File: src/rtl/adc_scan_scheduler.sv
// Conversion scheduler for the 12-bit SPI ADC master: periodic scan of a channel mask plus priority manual requests.
// Latency: request handshake or scan tick -> spi_start 1 cycle; spi_done -> res_valid/latest 1 cycle.
// Backpressure: req_ready is high only in IDLE; scan ticks arriving while a scan is pending are dropped and flag overrun.
//
// Ports: clk/rst_n (async active-low); enable/period/ch_mask configure the scan timer;
// req_valid/req_ready/req_ch is the manual request handshake; spi_start/spi_chan/spi_done/spi_data
// drive the SPI master; res_valid/res_ch/res_data/res_manual announce each result; latest holds the
// last result per channel; scan_busy/overrun/timeout_err are status, clr_flags clears the sticky flags.
// Optional feature macro: ADC_SCAN_TIMEOUT_EN builds the spi_done watchdog (TIMEOUT cycles).
module adc_scan_scheduler #(
    parameter int NUM_CH  = 8,
    parameter int TIMEOUT = 1024
) (
    input  logic                   clk,
    input  logic                   rst_n,
    input  logic                   enable,
    input  logic [15:0]            period,
    input  logic [NUM_CH-1:0]      ch_mask,
    input  logic                   req_valid,
    input  logic [$clog2(NUM_CH)-1:0] req_ch,
    output logic                   req_ready,
    output logic                   spi_start,
    output logic [$clog2(NUM_CH)-1:0] spi_chan,
    input  logic                   spi_done,
    input  logic [11:0]            spi_data,
    output logic                   res_valid,
    output logic [$clog2(NUM_CH)-1:0] res_ch,
    output logic [11:0]            res_data,
    output logic                   res_manual,
    output logic [NUM_CH*12-1:0]   latest,
    output logic                   scan_busy,
    output logic                   overrun,
    input  logic                   clr_flags,
    output logic                   timeout_err
);
    localparam int CH_W = $clog2(NUM_CH);

    localparam logic [1:0] S_IDLE  = 2'd0;
    localparam logic [1:0] S_ISSUE = 2'd1;
    localparam logic [1:0] S_BUSY  = 2'd2;
    localparam logic [1:0] S_STORE = 2'd3;

    logic [1:0]        state;
    logic              run_q;       // low until the first edge after reset release
    logic [15:0]       tmr;
    logic [NUM_CH-1:0] pend;
    logic [CH_W-1:0]   cur_ch;
    logic              cur_manual;

    logic              counting;
    logic              tick;
    logic              snap;
    logic              req_acc;
    logic              scan_sel;
    logic              scan_end;
    logic              wd_fire;
    logic [NUM_CH-1:0] pend_eff;
    logic [NUM_CH-1:0] pend_nxt;
    logic [CH_W-1:0]   low_ch;

    assign counting  = run_q && enable && (period != 16'd0);
    assign tick      = counting && (tmr <= 16'd1);
    assign snap      = tick && !scan_busy;
    // A tick taken in IDLE is arbitrated in the same cycle so the scan starts one cycle later.
    assign pend_eff  = snap ? ch_mask : pend;
    assign req_ready = run_q && (state == S_IDLE);
    assign req_acc   = req_valid && req_ready;
    assign scan_sel  = run_q && (state == S_IDLE) && !req_acc && (pend_eff != '0);
    // The last scan channel has already been cleared from pend when it was issued.
    assign scan_end  = scan_busy && !cur_manual && (pend == '0) &&
                       ((state == S_STORE) || wd_fire);

    assign spi_start = (state == S_ISSUE);
    assign spi_chan  = cur_ch;

    always_comb begin
        low_ch = '0;
        for (int i = NUM_CH - 1; i >= 0; i--) begin
            if (pend_eff[i]) begin
                low_ch = CH_W'(i);
            end
        end
    end

    always_comb begin
        pend_nxt = pend_eff;
        if (scan_sel) begin
            pend_nxt[low_ch] = 1'b0;
        end
        if (!enable) begin
            pend_nxt = '0;
        end
    end

    always_ff @(posedge clk or negedge rst_n) begin
        if (!rst_n) begin
            run_q <= 1'b0;
            tmr   <= '0;
        end else begin
            run_q <= 1'b1;
            if (!counting || tick) begin
                tmr <= period;
            end else begin
                tmr <= tmr - 16'd1;
            end
        end
    end

    always_ff @(posedge clk or negedge rst_n) begin
        if (!rst_n) begin
            pend      <= '0;
            scan_busy <= 1'b0;
            overrun   <= 1'b0;
        end else begin
            pend <= pend_nxt;
            if (!enable || scan_end) begin
                scan_busy <= 1'b0;
            end else if (snap && (ch_mask != '0)) begin
                scan_busy <= 1'b1;
            end
            if (tick && scan_busy) begin
                overrun <= 1'b1;
            end else if (clr_flags) begin
                overrun <= 1'b0;
            end
        end
    end

    always_ff @(posedge clk or negedge rst_n) begin
        if (!rst_n) begin
            state      <= S_IDLE;
            cur_ch     <= '0;
            cur_manual <= 1'b0;
            res_valid  <= 1'b0;
            res_ch     <= '0;
            res_data   <= '0;
            res_manual <= 1'b0;
            latest     <= '0;
        end else begin
            res_valid <= 1'b0;
            case (state)
                S_IDLE: begin
                    if (req_acc) begin
                        cur_ch     <= req_ch;
                        cur_manual <= 1'b1;
                        state      <= S_ISSUE;
                    end else if (scan_sel) begin
                        cur_ch     <= low_ch;
                        cur_manual <= 1'b0;
                        state      <= S_ISSUE;
                    end
                end
                S_ISSUE: state <= S_BUSY;
                S_BUSY: begin
                    if (spi_done) begin
                        res_valid              <= 1'b1;
                        res_ch                 <= cur_ch;
                        res_data               <= spi_data;
                        res_manual             <= cur_manual;
                        latest[12*cur_ch +: 12] <= spi_data;
                        state                  <= S_STORE;
                    end else if (wd_fire) begin
                        state <= S_IDLE;
                    end
                end
                default: state <= S_IDLE;
            endcase
        end
    end

`ifdef ADC_SCAN_TIMEOUT_EN
    localparam int WD_W = $clog2(TIMEOUT + 1);

    // Counts cycles since spi_start: holds k in the k-th cycle after the ISSUE cycle.
    logic [WD_W-1:0] wd_cnt;
    logic            to_err_q;

    assign wd_fire     = (state == S_BUSY) && !spi_done && (wd_cnt == WD_W'(TIMEOUT - 1));
    assign timeout_err = to_err_q;

    always_ff @(posedge clk or negedge rst_n) begin
        if (!rst_n) begin
            wd_cnt   <= '0;
            to_err_q <= 1'b0;
        end else begin
            if (state == S_ISSUE) begin
                wd_cnt <= WD_W'(1);
            end else if (state == S_BUSY) begin
                wd_cnt <= wd_cnt + WD_W'(1);
            end
            if (wd_fire) begin
                to_err_q <= 1'b1;
            end else if (clr_flags) begin
                to_err_q <= 1'b0;
            end
        end
    end
`else
    logic [31:0] unused_timeout;

    assign unused_timeout = TIMEOUT;
    assign wd_fire        = 1'b0;
    assign timeout_err    = 1'b0;
`endif

endmodule

File: config.mk
export PLATFORM = asap7
export DESIGN_NAME = adc_scan_scheduler
export DESIGN_NICKNAME = d
export VERILOG_FILES = /design/src/rtl/adc_scan_scheduler.sv
export SDC_FILE = /design/constraint.sdc
export NUM_CORES = 1
export LEC_CHECK = 0
export ABC_AREA = 1
export BUFFER_PORTS_ARGS = -buffer_cell BUFx2_ASAP7_75t_R
export CAP_MARGIN = 5
export CORE_UTILIZATION = 45
export CORNER = BC
export DETAILED_ROUTE_END_ITERATION = 8
export GPL_ROUTABILITY_DRIVEN = 0
export GPL_TIMING_DRIVEN = 0
export HOLD_SLACK_MARGIN = 6.0
export PLACE_DENSITY = 0.75
export SYNTH_ARGS = -nofsm -noshare
export SYNTH_HDL_FRONTEND = slang
export SYNTH_SLANG_ARGS = --single-unit
File: constraint.sdc
# times in ps, capacitances in fF
create_clock -name clk -period 500 [get_ports clk]
set_input_delay 25 -clock clk [delete_from_list [all_inputs] [get_ports clk]]
set_output_delay 25 -clock clk [all_outputs]
set_load 5 [all_outputs]
==> results of run 1 <==
-- state kept, by name (all words and copies together) (netlist names) --
register and flops:
latest 96, cur_manual 1, scan_busy 1, tmr 16, overrun 1, res_ch 3
run_q 1, res_data 12, spi_chan 3, pend 8, res_manual 1, state 2
res_valid 1
-- Yosys cell counts (2+ instances only) --
| cell type | n | area (µm²) |
|---|---|---|
| AND3x1 | 31 | 2.71 |
| AND5x1 | 2 | 0.233 |
| NOR2x2 | 12 | 1.75 |
| BUFx2 | 26 | 1.90 |
| NAND2x1 | 32 | 2.80 |
| OAI21x1 | 9 | 1.05 |
| XNOR2x2 | 4 | 0.642 |
| AO21x1 | 111 | 9.71 |
| NOR2x1 | 106 | 9.27 |
| AND2x2 | 31 | 2.71 |
| NAND2x2 | 9 | 1.31 |
| AND4x1 | 3 | 0.306 |
| AO22x1 | 26 | 3.41 |
| INVx2 | 4 | 0.233 |
| AO32x1 | 4 | 0.467 |
| OA21x2 | 14 | 1.43 |
| AOI22x1 | 6 | 0.875 |
| BUFx6f | 2 | 0.292 |
| DFFASRHQNx1 | 146 | 55.3 |
| INVx1 | 161 | 7.04 |
| AOI21x1 | 26 | 3.03 |
-- power breakdown --
| part | internal (W) | switching [W] | total (W) |
|---|---|---|---|
| Sequential | 0.000544 | 0.0000573 | 0.000601 |
| Combinational | 0.000324 | 0.000568 | 0.000892 |
| Clock | 0.000215 | 0.000216 | 0.000431 |
-- critical path, delay by kind of cell (launching register included) --
| kind | cells | cell delay, ps |
|---|---|---|
| flip-flops | 1 | 58 |
| AO/OA/AOI/OAI | 2 | 26 |
| AND/OR/NAND/NOR | 10 | 175 |
| buffers and inverters | 2 | 26 |
-- stage by stage --
stage	hold slack, ps	setup WS [ps]
CTS	6.07	206
floorplan	8.10	233
finish	6.42	203
detailed placement	40.2	212
global route	6.06	192
global placement	41.1	212
-- cells by family (layout without fill, tap and decap cells) --
group | Yosys count | in the layout | synth area share [%]
AO/OA/AOI/OAI | 199 | 199 | 18.9
other | 2 | 148 | 0.0805
XOR/XNOR | 5 | 5 | 0.738
buffers and inverters | 197 | 489 | 9.21
flip-flops | 146 | 146 | 50.9
AND/OR/NAND/NOR | 231 | 231 | 20.1
-- routing by layer --
metal / up-vias / routed length [µm] / global-route usage [%]
M4: 100 / 305 / 3.59
M6: 0 / 0 / 0
M7: - / 0 / 0
M5: 0 / 75 / 2.31
M3: 573 / 1310 / 21.2
M2: 4571 / 896 / 23.5
M1: 3147 / - / -
-- worst paths after layout --
kind | startpoint | end | slack (ps) | cells after the start
max reg2reg | tmr[9]$_DFF_PN0_ | pend[4]$_DFF_PN0_ | 203 | 14
min in group clk | ch_mask[5] | pend[5]$_DFF_PN0_ | 8 | 6
min | rst_n | latest[37]$_DFFE_PN0P_ | 6 | 5
max | tmr[9]$_DFF_PN0_ | pend[4]$_DFF_PN0_ | 203 | 14
max in group asynchronous | rst_n | tmr[12]$_DFF_PN0_ | 425 | 5
min reg2reg | overrun$_DFFE_PN0P_ | overrun$_DFFE_PN0P_ | 47 | 2
-- cell usage in the layout (no fill, tap or decap), types with 6 or more instances in the layout --
cell type	Yosys	routed
OA21x2	14	14
NOR2x2	12	12
INVx1	161	161
AND3x1	31	31
AOI22x1	6	6
NAND2x2	9	9
BUFx10	0	16
AOI21x1	26	26
NAND2x1	32	32
TIEHIx1	1	147
DFFASRHQNx1	146	146
NOR2x1	106	106
AO21x1	111	111
BUFx2	26	283
AND2x2	31	31
OAI21x1	9	9
AO22x1	26	26
-- cell type report --
| cell class | count | area, µm² | share of cell area [%] |
|---|---|---|---|
| plain buffers | 30 | 2.57 | 1.78 |
| clock buffers | 17 | 3.37 | 2.33 |
| clock inverters | 15 | 3.35 | 2.32 |
| inverters | 167 | 7.44 | 5.14 |
| multi-input cells | 435 | 43.2 | 29.9 |
| flip-flops and latches | 146 | 55.3 | 38.3 |
| well taps | 114 | 3.32 | 2.30 |
| tie cells | 148 | 6.47 | 4.48 |
| repair buffers | 260 | 19.5 | 13.5 |
==> impl_metrics.py, run 1 <==
metrics = {
    "worst_hold_path": {
        "hold_class": "in -> async",
    },
    "final_layout": {
        "postLayoutCoreUtil_pct": 60.6,
        "antenna_cells": 0,
        "nets": 1250,
        "fillers": 1208,
        "stdcell_count": 1332,
        "area_delta_synth_final_pct": 33.0,
        "design_area_um2": 145,
        "final_layout_size_suffix_gt1_share_pct": 33.1,
    },
    "grt": {
        "grt_pass1_vias": 7658,
        "grt_max_degree": 60,
        "track_usage_pct": 10.3,
        "grt_pass1_wl_um": 4000,
        "grt-ovfl-total": 0,
    },
    "floorplanning": {
        "initial_utilization_pct": 45.5,
        "die_h_um": 17.5,
        "rows": 57,
        "ioPinCount": 166,
        "core-area_um2": 239,
        "design.die.area_um2": 308,
        "die_x_um": 17.5,
    },
    "clock_tree": {
        "h-tree-depth": 4,
        "clockBufferDepth": 2,
        "cts_tree": "built",
        "cts_hold_buffers": 93,
        "clock_sinks": 146,
        "cts_made_buffers": 17,
        "cts_resized": 0,
        "cts_root_buffer": "BUFx4",
        "clk_latency_ps": 64,
        "clkTransAtPathRegs_ps": 14,
        "post-cts-setup-buffers": 0,
    },
    "yosys": {
        "synth_async_sr_flop_share_pct": 100,
        "netlist_instances": 780,
        "ys_seq_area_share_pct": 50.9,
        "ys_types": 36,
        "syn_avg_cell_area_um2": 0.139,
        "ys.flop_type": "DFFASRHQNx1",
        "yosys_register_bits": 146,
        "ys_warn_count": 1,
        "syn-cell-area_um2": 109,
    },
    "worst_setup_path": {
        "cp.required_ps": 558,
        "path_max_fanout": 8,
        "crit_path_end_kind": "flop",
        "crit_slowest_cell": "DFFASRHQNx1",
        "worst_path_largest_cell_delay_ps": 58,
        "critPathLaunchType": "flop",
        "arrival_ps": 355,
        "cp_cell_sequence": "NAND2x2, NOR2x2, NAND2x2, NOR2x2, INVx2, NOR2x2, AOI21x1, NOR2x1, NAND2x2, NOR2x1, OR4x2, NOR2x1, AOI21x1, BUFx2",
        "path_class": "reg -> reg",
    },
    "status": {
        "outcome": "finished, final reports clean",
    },
    "pwr": {
        "p_total_w": 0.00192,
        "vdd_ir_drop_max_v": 0.00469,
        "p_leak_nw": 69.7,
        "p_per_area_nw_per_um2": 13300,
    },
    "sta": {
        "rsz0062_at_grt": "no",
        "min_period_ps": 297,
        "maxSlewHeadroom_pct": 58.0,
        "max_freq_mhz": 3370,
        "drv_slew": 0,
        "hold_violations": 0,
        "fin_skew_ps": 4.49,
        "worst_slew_pin_slew_ps": 135,
        "fin_crit_sh_pct": 59.3,
        "setup_viol_count_final": 0,
        "setup_tns_ps": 0,
    },
    "placed_design": {
        "portBuffers": 163,
        "dpl_cell_area_um2": 131,
        "dp_cells": 1205,
        "dp_hpwl_um": 1930,
    },
    "detailed_routing": {
        "first_pass_iters": 4,
        "wl_per_cell_um": 1.94,
        "drc": 0,
        "drt_wl_total_um": 2590,
        "routed-via-count": 8391,
        "drtIter0Drc": 143,
        "postRouteAntennaNets": 0,
        "vias_per_cell": 6.30,
    },
    "job": {
        "cap_violations": 0,
    },
}
Note: power is estimated with default switching activity, not from simulation.
==> run 2, diff against run 1 <==
clock period = 300 ps   (was 500 ps; I/O delays follow)
==> run 2 against run 1 <==
  * Wire length is 5.6% higher
  * Via count increased by 4.4%
  * Non-clock buffer count rose by 63
  * First-iteration DRC count up 4.9%
  * Final cell count is 4.7% higher
  * Setup slack got worse by 190 ps
  * Worst hold slack better by 1.9 ps
  * Combinational power grew 70%
  * Clock power up 67%
  * Flip-flop and latch count stayed put
  * Sequential share of layout area is 1.2 points lower
  * Die area is the same
  * Largest cell class unchanged
  * Largest power group unchanged
==> impl_metrics.py, run 2 (synthesis results as in run 1) <==
metrics = {
    "status": {
        "outcome": "finished, final reports clean",
    },
    "grt": {
        "track_usage_pct": 10.7,
        "grt_pass1_vias": 7937,
        "grt_max_degree": 60,
        "grt_pass1_wl_um": 4160,
        "grt-ovfl-total": 0,
    },
    "floorplanning": {
        "initial_utilization_pct": 45.5,
        "ioPinCount": 166,
        "die_h_um": 17.5,
        "rows": 57,
        "core-area_um2": 239,
        "design.die.area_um2": 308,
        "die_x_um": 17.5,
    },
    "sta": {
        "worst_slew_pin_slew_ps": 128,
        "setup_viol_count_final": 0,
        "timing.final.ws_setup_ps": 8.65,
        "fin_crit_sh_pct": 97.1,
        "fin_skew_ps": 4.42,
        "drv_slew": 0,
        "hold_slack_ps": 8.33,
        "maxSlewHeadroom_pct": 60.0,
        "hold_violations": 0,
        "max_freq_mhz": 3430,
        "min_period_ps": 291,
    },
    "final_layout": {
        "area_delta_synth_final_pct": 37.4,
        "postLayoutCoreUtil_pct": 62.6,
        "stdcell_count": 1395,
        "final_common_cell": "BUFx2",
        "final_cell_mix": "335 x BUFx2, 161 x INVx1, 147 x TIEHIx1",
        "fillers": 1192,
        "final_layout_size_suffix_gt1_share_pct": 36.4,
        "largest_register_ffs": 96,
        "nets": 1313,
        "regMostFlops": "latest",
        "antenna_cells": 0,
        "design_area_um2": 149,
        "reg_top3": "latest: 96 flops, tmr: 16 flops, res_data: 12 flops",
    },
    "worst_setup_path": {
        "critical_path.startpoint": "tmr[1]$_DFF_PN0_",
        "r2r-start": "tmr[1]$_DFF_PN0_",
        "worst_path_largest_cell_delay_ps": 53,
        "crit_top_cell": "NOR2x1",
        "crit_path_end_kind": "flop",
        "reg2reg_depth": 14,
        "r2r_setup_slack_ps": 9,
        "endpoint": "pend[4]$_DFF_PN0_",
        "path_max_fanout": 8,
        "path_class": "reg -> reg",
        "crit_slowest_cell": "DFFASRHQNx1",
        "cp_cell_sequence": "NAND2x1, NOR2x1, NAND2x2, NOR2x2, INVx2, NOR2x2, AOI21x1, NOR2x1, NAND2x2, NOR2x1, OR4x2, NOR2x1, AOI21x1, BUFx2",
        "cp.required_ps": 358,
        "timing.rr.end": "pend[4]$_DFF_PN0_",
        "critPathLaunchType": "flop",
        "arrival_ps": 349,
    },
    "placed_design": {
        "place_ws_ps": 12.1,
        "dp_cells": 1205,
        "dp_hpwl_um": 1930,
        "portBuffers": 163,
        "dpl_cell_area_um2": 131,
    },
    "clock_tree": {
        "h-tree-depth": 4,
        "cts_resized": 0,
        "clkTransAtPathRegs_ps": 15,
        "cts_tree": "built",
        "cts_made_buffers": 17,
        "clock_sinks": 146,
        "clockBufferDepth": 2,
        "clk_latency_ps": 64,
        "cts_root_buffer": "BUFx4",
    },
    "worst_hold_path": {
        "hold_class": "in -> reg",
    },
    "detailed_routing": {
        "drt-m2-wl_um": 921,
        "wl_per_cell_um": 1.96,
        "topRoutingLayerUsed": "M5",
        "dr_wl_m4_um": 326,
        "m3_length_um": 1410,
        "first_pass_iters": 4,
        "routed-via-count": 8762,
        "drc": 0,
        "drtIter0Drc": 150,
        "drt_wl_total_um": 2730,
        "vias_per_cell": 6.28,
        "postRouteAntennaNets": 0,
    },
    "pwr": {
        "vdd_ir_drop_max_v": 0.00781,
        "p_per_area_nw_per_um2": 21700,
        "p_leak_nw": 73.4,
    },
    "job": {
        "cap_violations": 0,
    },
}
## run 2: worst min-delay path by stage
stage                           start                      to  slack (ps)  depth (start not counted)
after global placement      period[4]        tmr[4]$_DFF_PN0_          31                          2
after CTS                 spi_data[4]   latest[4]$_DFFE_PN0P_           6                          5
after global routing      spi_data[9]   latest[9]$_DFFE_PN0P_           7                          5
after floorplan                 rst_n  cur_manual$_DFFE_PN0P_          -2                          0
after detailed placement        rst_n  latest[30]$_DFFE_PN0P_          30                          1
final                     spi_data[9]   latest[9]$_DFFE_PN0P_           8                          5
## run 2: metrics by stage
step | TNS (ps) | total power (W)
after global placement | 0 | 0.00246
final | 0 | 0.00324
after CTS | 0 | 0.00323
after global routing | -0.639 | 0.00333
after floorplan | 0 | 0.00207
after detailed placement | 0 | 0.00247
## run 2: layout make-up
type / count / area (µm²) / share of cell area (%)
Clock buffer: 17 / 3.37 / 2.26
Inverter: 167 / 7.44 / 4.98
Buffer: 30 / 2.57 / 1.72
Clock inverter: 15 / 3.35 / 2.25
Timing Repair Buffer: 323 / 24.2 / 16.2
Sequential cell: 146 / 55.3 / 37.1
Multi-Input combinational cell: 435 / 43.2 / 28.9
Tap cell: 114 / 3.32 / 2.23
Tie cell: 148 / 6.47 / 4.34
## run 2: power by group
group / switching [W] / internal (W)
clock: 0.000361 / 0.000358
sequential: 0.0000943 / 0.000906
combinational: 0.000958 / 0.000559
total: 0.00141 / 0.00182
## run 2: repair_timing
item,CTS,global route
setup buffers,0,11
endpoints found under the hold margin,177,3
hold buffers,144,3
endpoints found under the setup margin,0,10
## run 2: worst max-delay path, delay by kind of cell (launching register included)
| family | cells | cell delay [ps] |
|---|---|---|
| compound gates | 2 | 27 |
| flops | 1 | 53 |
| simple gates | 10 | 173 |
| buf+inv | 2 | 27 |
## run 2: per-layer routing
| layer | vias up | track usage, % |
|---|---|---|
| M1 | 3273 | - |
| M2 | 4742 | 24.1 |
| M3 | 640 | 22.5 |
| M4 | 107 | 3.75 |
| M5 | 0 | 2.31 |
| M6 | 0 | 0 |
| M7 | - | 0 |
==> run 3, diff against run 2 <==
==> constraint.sdc (replaced) <==
# times in ps, capacitances in fF
create_clock -name clk -period 300 [get_ports clk]
set_input_delay 45 -clock clk [delete_from_list [all_inputs] [get_ports clk]]
set_output_delay 45 -clock clk [all_outputs]
set_load 5 [all_outputs]
==> run 3 against run 2 <==
  * Via count is 8.4% lower
  * Core utilization decreased by 3.7 points
  * Worst hold slack got worse by 0.44 ps
  * Die area stayed put
  * Largest power group unchanged
==> impl_metrics.py, run 3 (synthesis results as in run 1) <==
metrics = {
    "status": {
        "outcome": "finished, final reports clean",
    },
    "worst_setup_path": {
        "critPathLaunchType": "flop",
        "crit_path_end_kind": "flop",
        "reg2reg_depth": 14,
        "worst_path_largest_cell_delay_ps": 57,
        "cp.required_ps": 357,
        "r2r-start": "tmr[13]$_DFF_PN0_",
        "path_max_fanout": 8,
        "crit_slowest_cell": "DFFASRHQNx1",
        "cp_cell_sequence": "NAND2x2, NOR2x2, NAND2x2, NOR2x2, INVx2, NOR2x2, AOI21x1, NOR2x1, NAND2x2, NOR2x1, AOI21x1, NOR2x2, NAND2x1, OAI21x1",
        "critical_path.startpoint": "tmr[13]$_DFF_PN0_",
        "arrival_ps": 344,
        "crit_top_cell": "NOR2x2",
        "path_class": "reg -> reg",
    },
    "sta": {
        "hold_slack_ps": 7.89,
        "timing.final.ws_setup_ps": 12.6,
        "fin_crit_sh_pct": 95.8,
        "worst_slew_pin_slew_ps": 105,
        "setup_viol_count_final": 0,
        "rsz0062_at_grt": "yes",
        "maxSlewHeadroom_pct": 67.3,
        "max_freq_mhz": 3480,
        "drv_slew": 0,
        "min_period_ps": 287,
        "hold_violations": 0,
        "fin_skew_ps": 4.51,
    },
    "floorplanning": {
        "die_h_um": 17.5,
        "die_x_um": 17.5,
        "initial_utilization_pct": 45.5,
        "rows": 57,
        "ioPinCount": 166,
        "design.die.area_um2": 308,
        "core-area_um2": 239,
    },
    "clock_tree": {
        "cts_made_buffers": 17,
        "clkTransAtPathRegs_ps": 13,
        "clock_sinks": 146,
        "cts_tree": "built",
        "clockBufferDepth": 2,
        "clk_latency_ps": 64,
        "h-tree-depth": 4,
        "cts_root_buffer": "BUFx4",
    },
    "placed_design": {
        "portBuffers": 163,
        "place_ws_ps": 12.1,
        "dp_hpwl_um": 1930,
        "dpl_cell_area_um2": 131,
    },
    "final_layout": {
        "nets": 1192,
        "largest_register_ffs": 96,
        "reg_top3": "latest: 96 flops, tmr: 16 flops, res_data: 12 flops",
        "area_delta_synth_final_pct": 29.2,
        "regMostFlops": "latest",
        "final_cell_mix": "223 x BUFx2, 161 x INVx1, 147 x TIEHIx1",
        "antenna_cells": 0,
        "final_layout_size_suffix_gt1_share_pct": 29.8,
        "final_common_cell": "BUFx2",
        "postLayoutCoreUtil_pct": 58.9,
        "design_area_um2": 140,
    },
    "detailed_routing": {
        "dr_wl_m4_um": 286,
        "m3_length_um": 1270,
        "topRoutingLayerUsed": "M5",
        "vias_per_cell": 6.30,
        "drc": 0,
        "postRouteAntennaNets": 0,
        "drt_wl_total_um": 2520,
        "first_pass_iters": 4,
        "routed-via-count": 8026,
        "drt-m2-wl_um": 888,
        "drtIter0Drc": 174,
        "wl_per_cell_um": 1.98,
    },
    "pwr": {
        "power.internal_w": 0.00179,
        "vdd_ir_drop_max_v": 0.00778,
        "power.switching_w": 0.00140,
        "p_per_area_nw_per_um2": 22700,
        "p_leak_nw": 67.3,
        "p_seq_share_pct": 31.4,
        "swShare_pct": 43.8,
        "combPwrFrac_pct": 46.0,
        "clockPowerShare_pct": 22.5,
    },
    "grt": {
        "grt_pass1_vias": 7352,
        "grt_pass1_wl_um": 3870,
        "track_usage_pct": 10.0,
        "grt_max_degree": 60,
        "grt-ovfl-total": 0,
    },
    "job": {
        "cap_violations": 0,
    },
    "worst_hold_path": {
        "hold_class": "in -> reg",
        "hold_depth": 3,
        "hp-start": "period[13]",
    },
}
[run 3: path summary, 6_finish.rpt]
kind                                                 to  slack (ps)
worst max register to register  spi_chan[1]$_DFFE_PN0P_          13
worst max-delay path            spi_chan[1]$_DFFE_PN0P_          13
worst min-delay path                  tmr[13]$_DFF_PN0_           8
worst min register to register      overrun$_DFFE_PN0P_          47
min in group asynchronous        latest[17]$_DFFE_PN0P_          14
max in group asynchronous              tmr[0]$_DFF_PN0_         208
[run 3: what timing repair did]
item,CTS,global route
endpoints found under the hold margin,64,9
setup buffers,0,2
endpoints found under the setup margin,0,8
gates resized for setup,0,1
hold buffers,26,9
[run 3: area by class of cell]
class / instances / area, µm²
fillers: 1221 / 98.1
inverters: 167 / 7.44
multi-input cells: 435 / 43.3
tie cells: 148 / 6.47
well taps: 114 / 3.32
clock inverters: 15 / 3.35
clock buffers: 17 / 3.37
plain buffers: 30 / 2.57
flip-flops and latches: 146 / 55.3
repair buffers: 202 / 15.3
[run 3: through the flow]
step	instances	setup TNS, ps	power [W]
floorplan	926	0	0.00207
detailed placement	1205	0	0.00247
global placement	1203	0	0.00246
finish	1274	0	0.00319
CTS	1263	0	0.00319
global route	1274	-0.552	0.00328
[run 3: critical path, delay by kind of cell (launching register included)]
kind	cells	cell delay (ps)
AND/OR/NAND/NOR	10	158
AO/OA/AOI/OAI	3	48
flip-flops	1	57
buffers and inverters	1	11
[run 3: power by group through the flow]
stage / registers [W] / clock network [W] / logic (W)
4_1_cts: 0.00100 / 0.000720 / 0.00147
6_report: 0.00100 / 0.000718 / 0.00147
3_5_place_dp: 0.00102 / 0 / 0.00146
3_3_place_gp: 0.00102 / 0 / 0.00144
5_1_grt: 0.00101 / 0.000744 / 0.00152
2_1_floorplan: 0.00100 / 0 / 0.00106
[run 3: metal layers]
layer  global-route usage (%)  up-vias
M1                          -     3031
M2                       22.9     4357
M3                       20.2      536
M4                       3.62      102
M5                       2.39        0
M6                          0        0
M7                          0        -
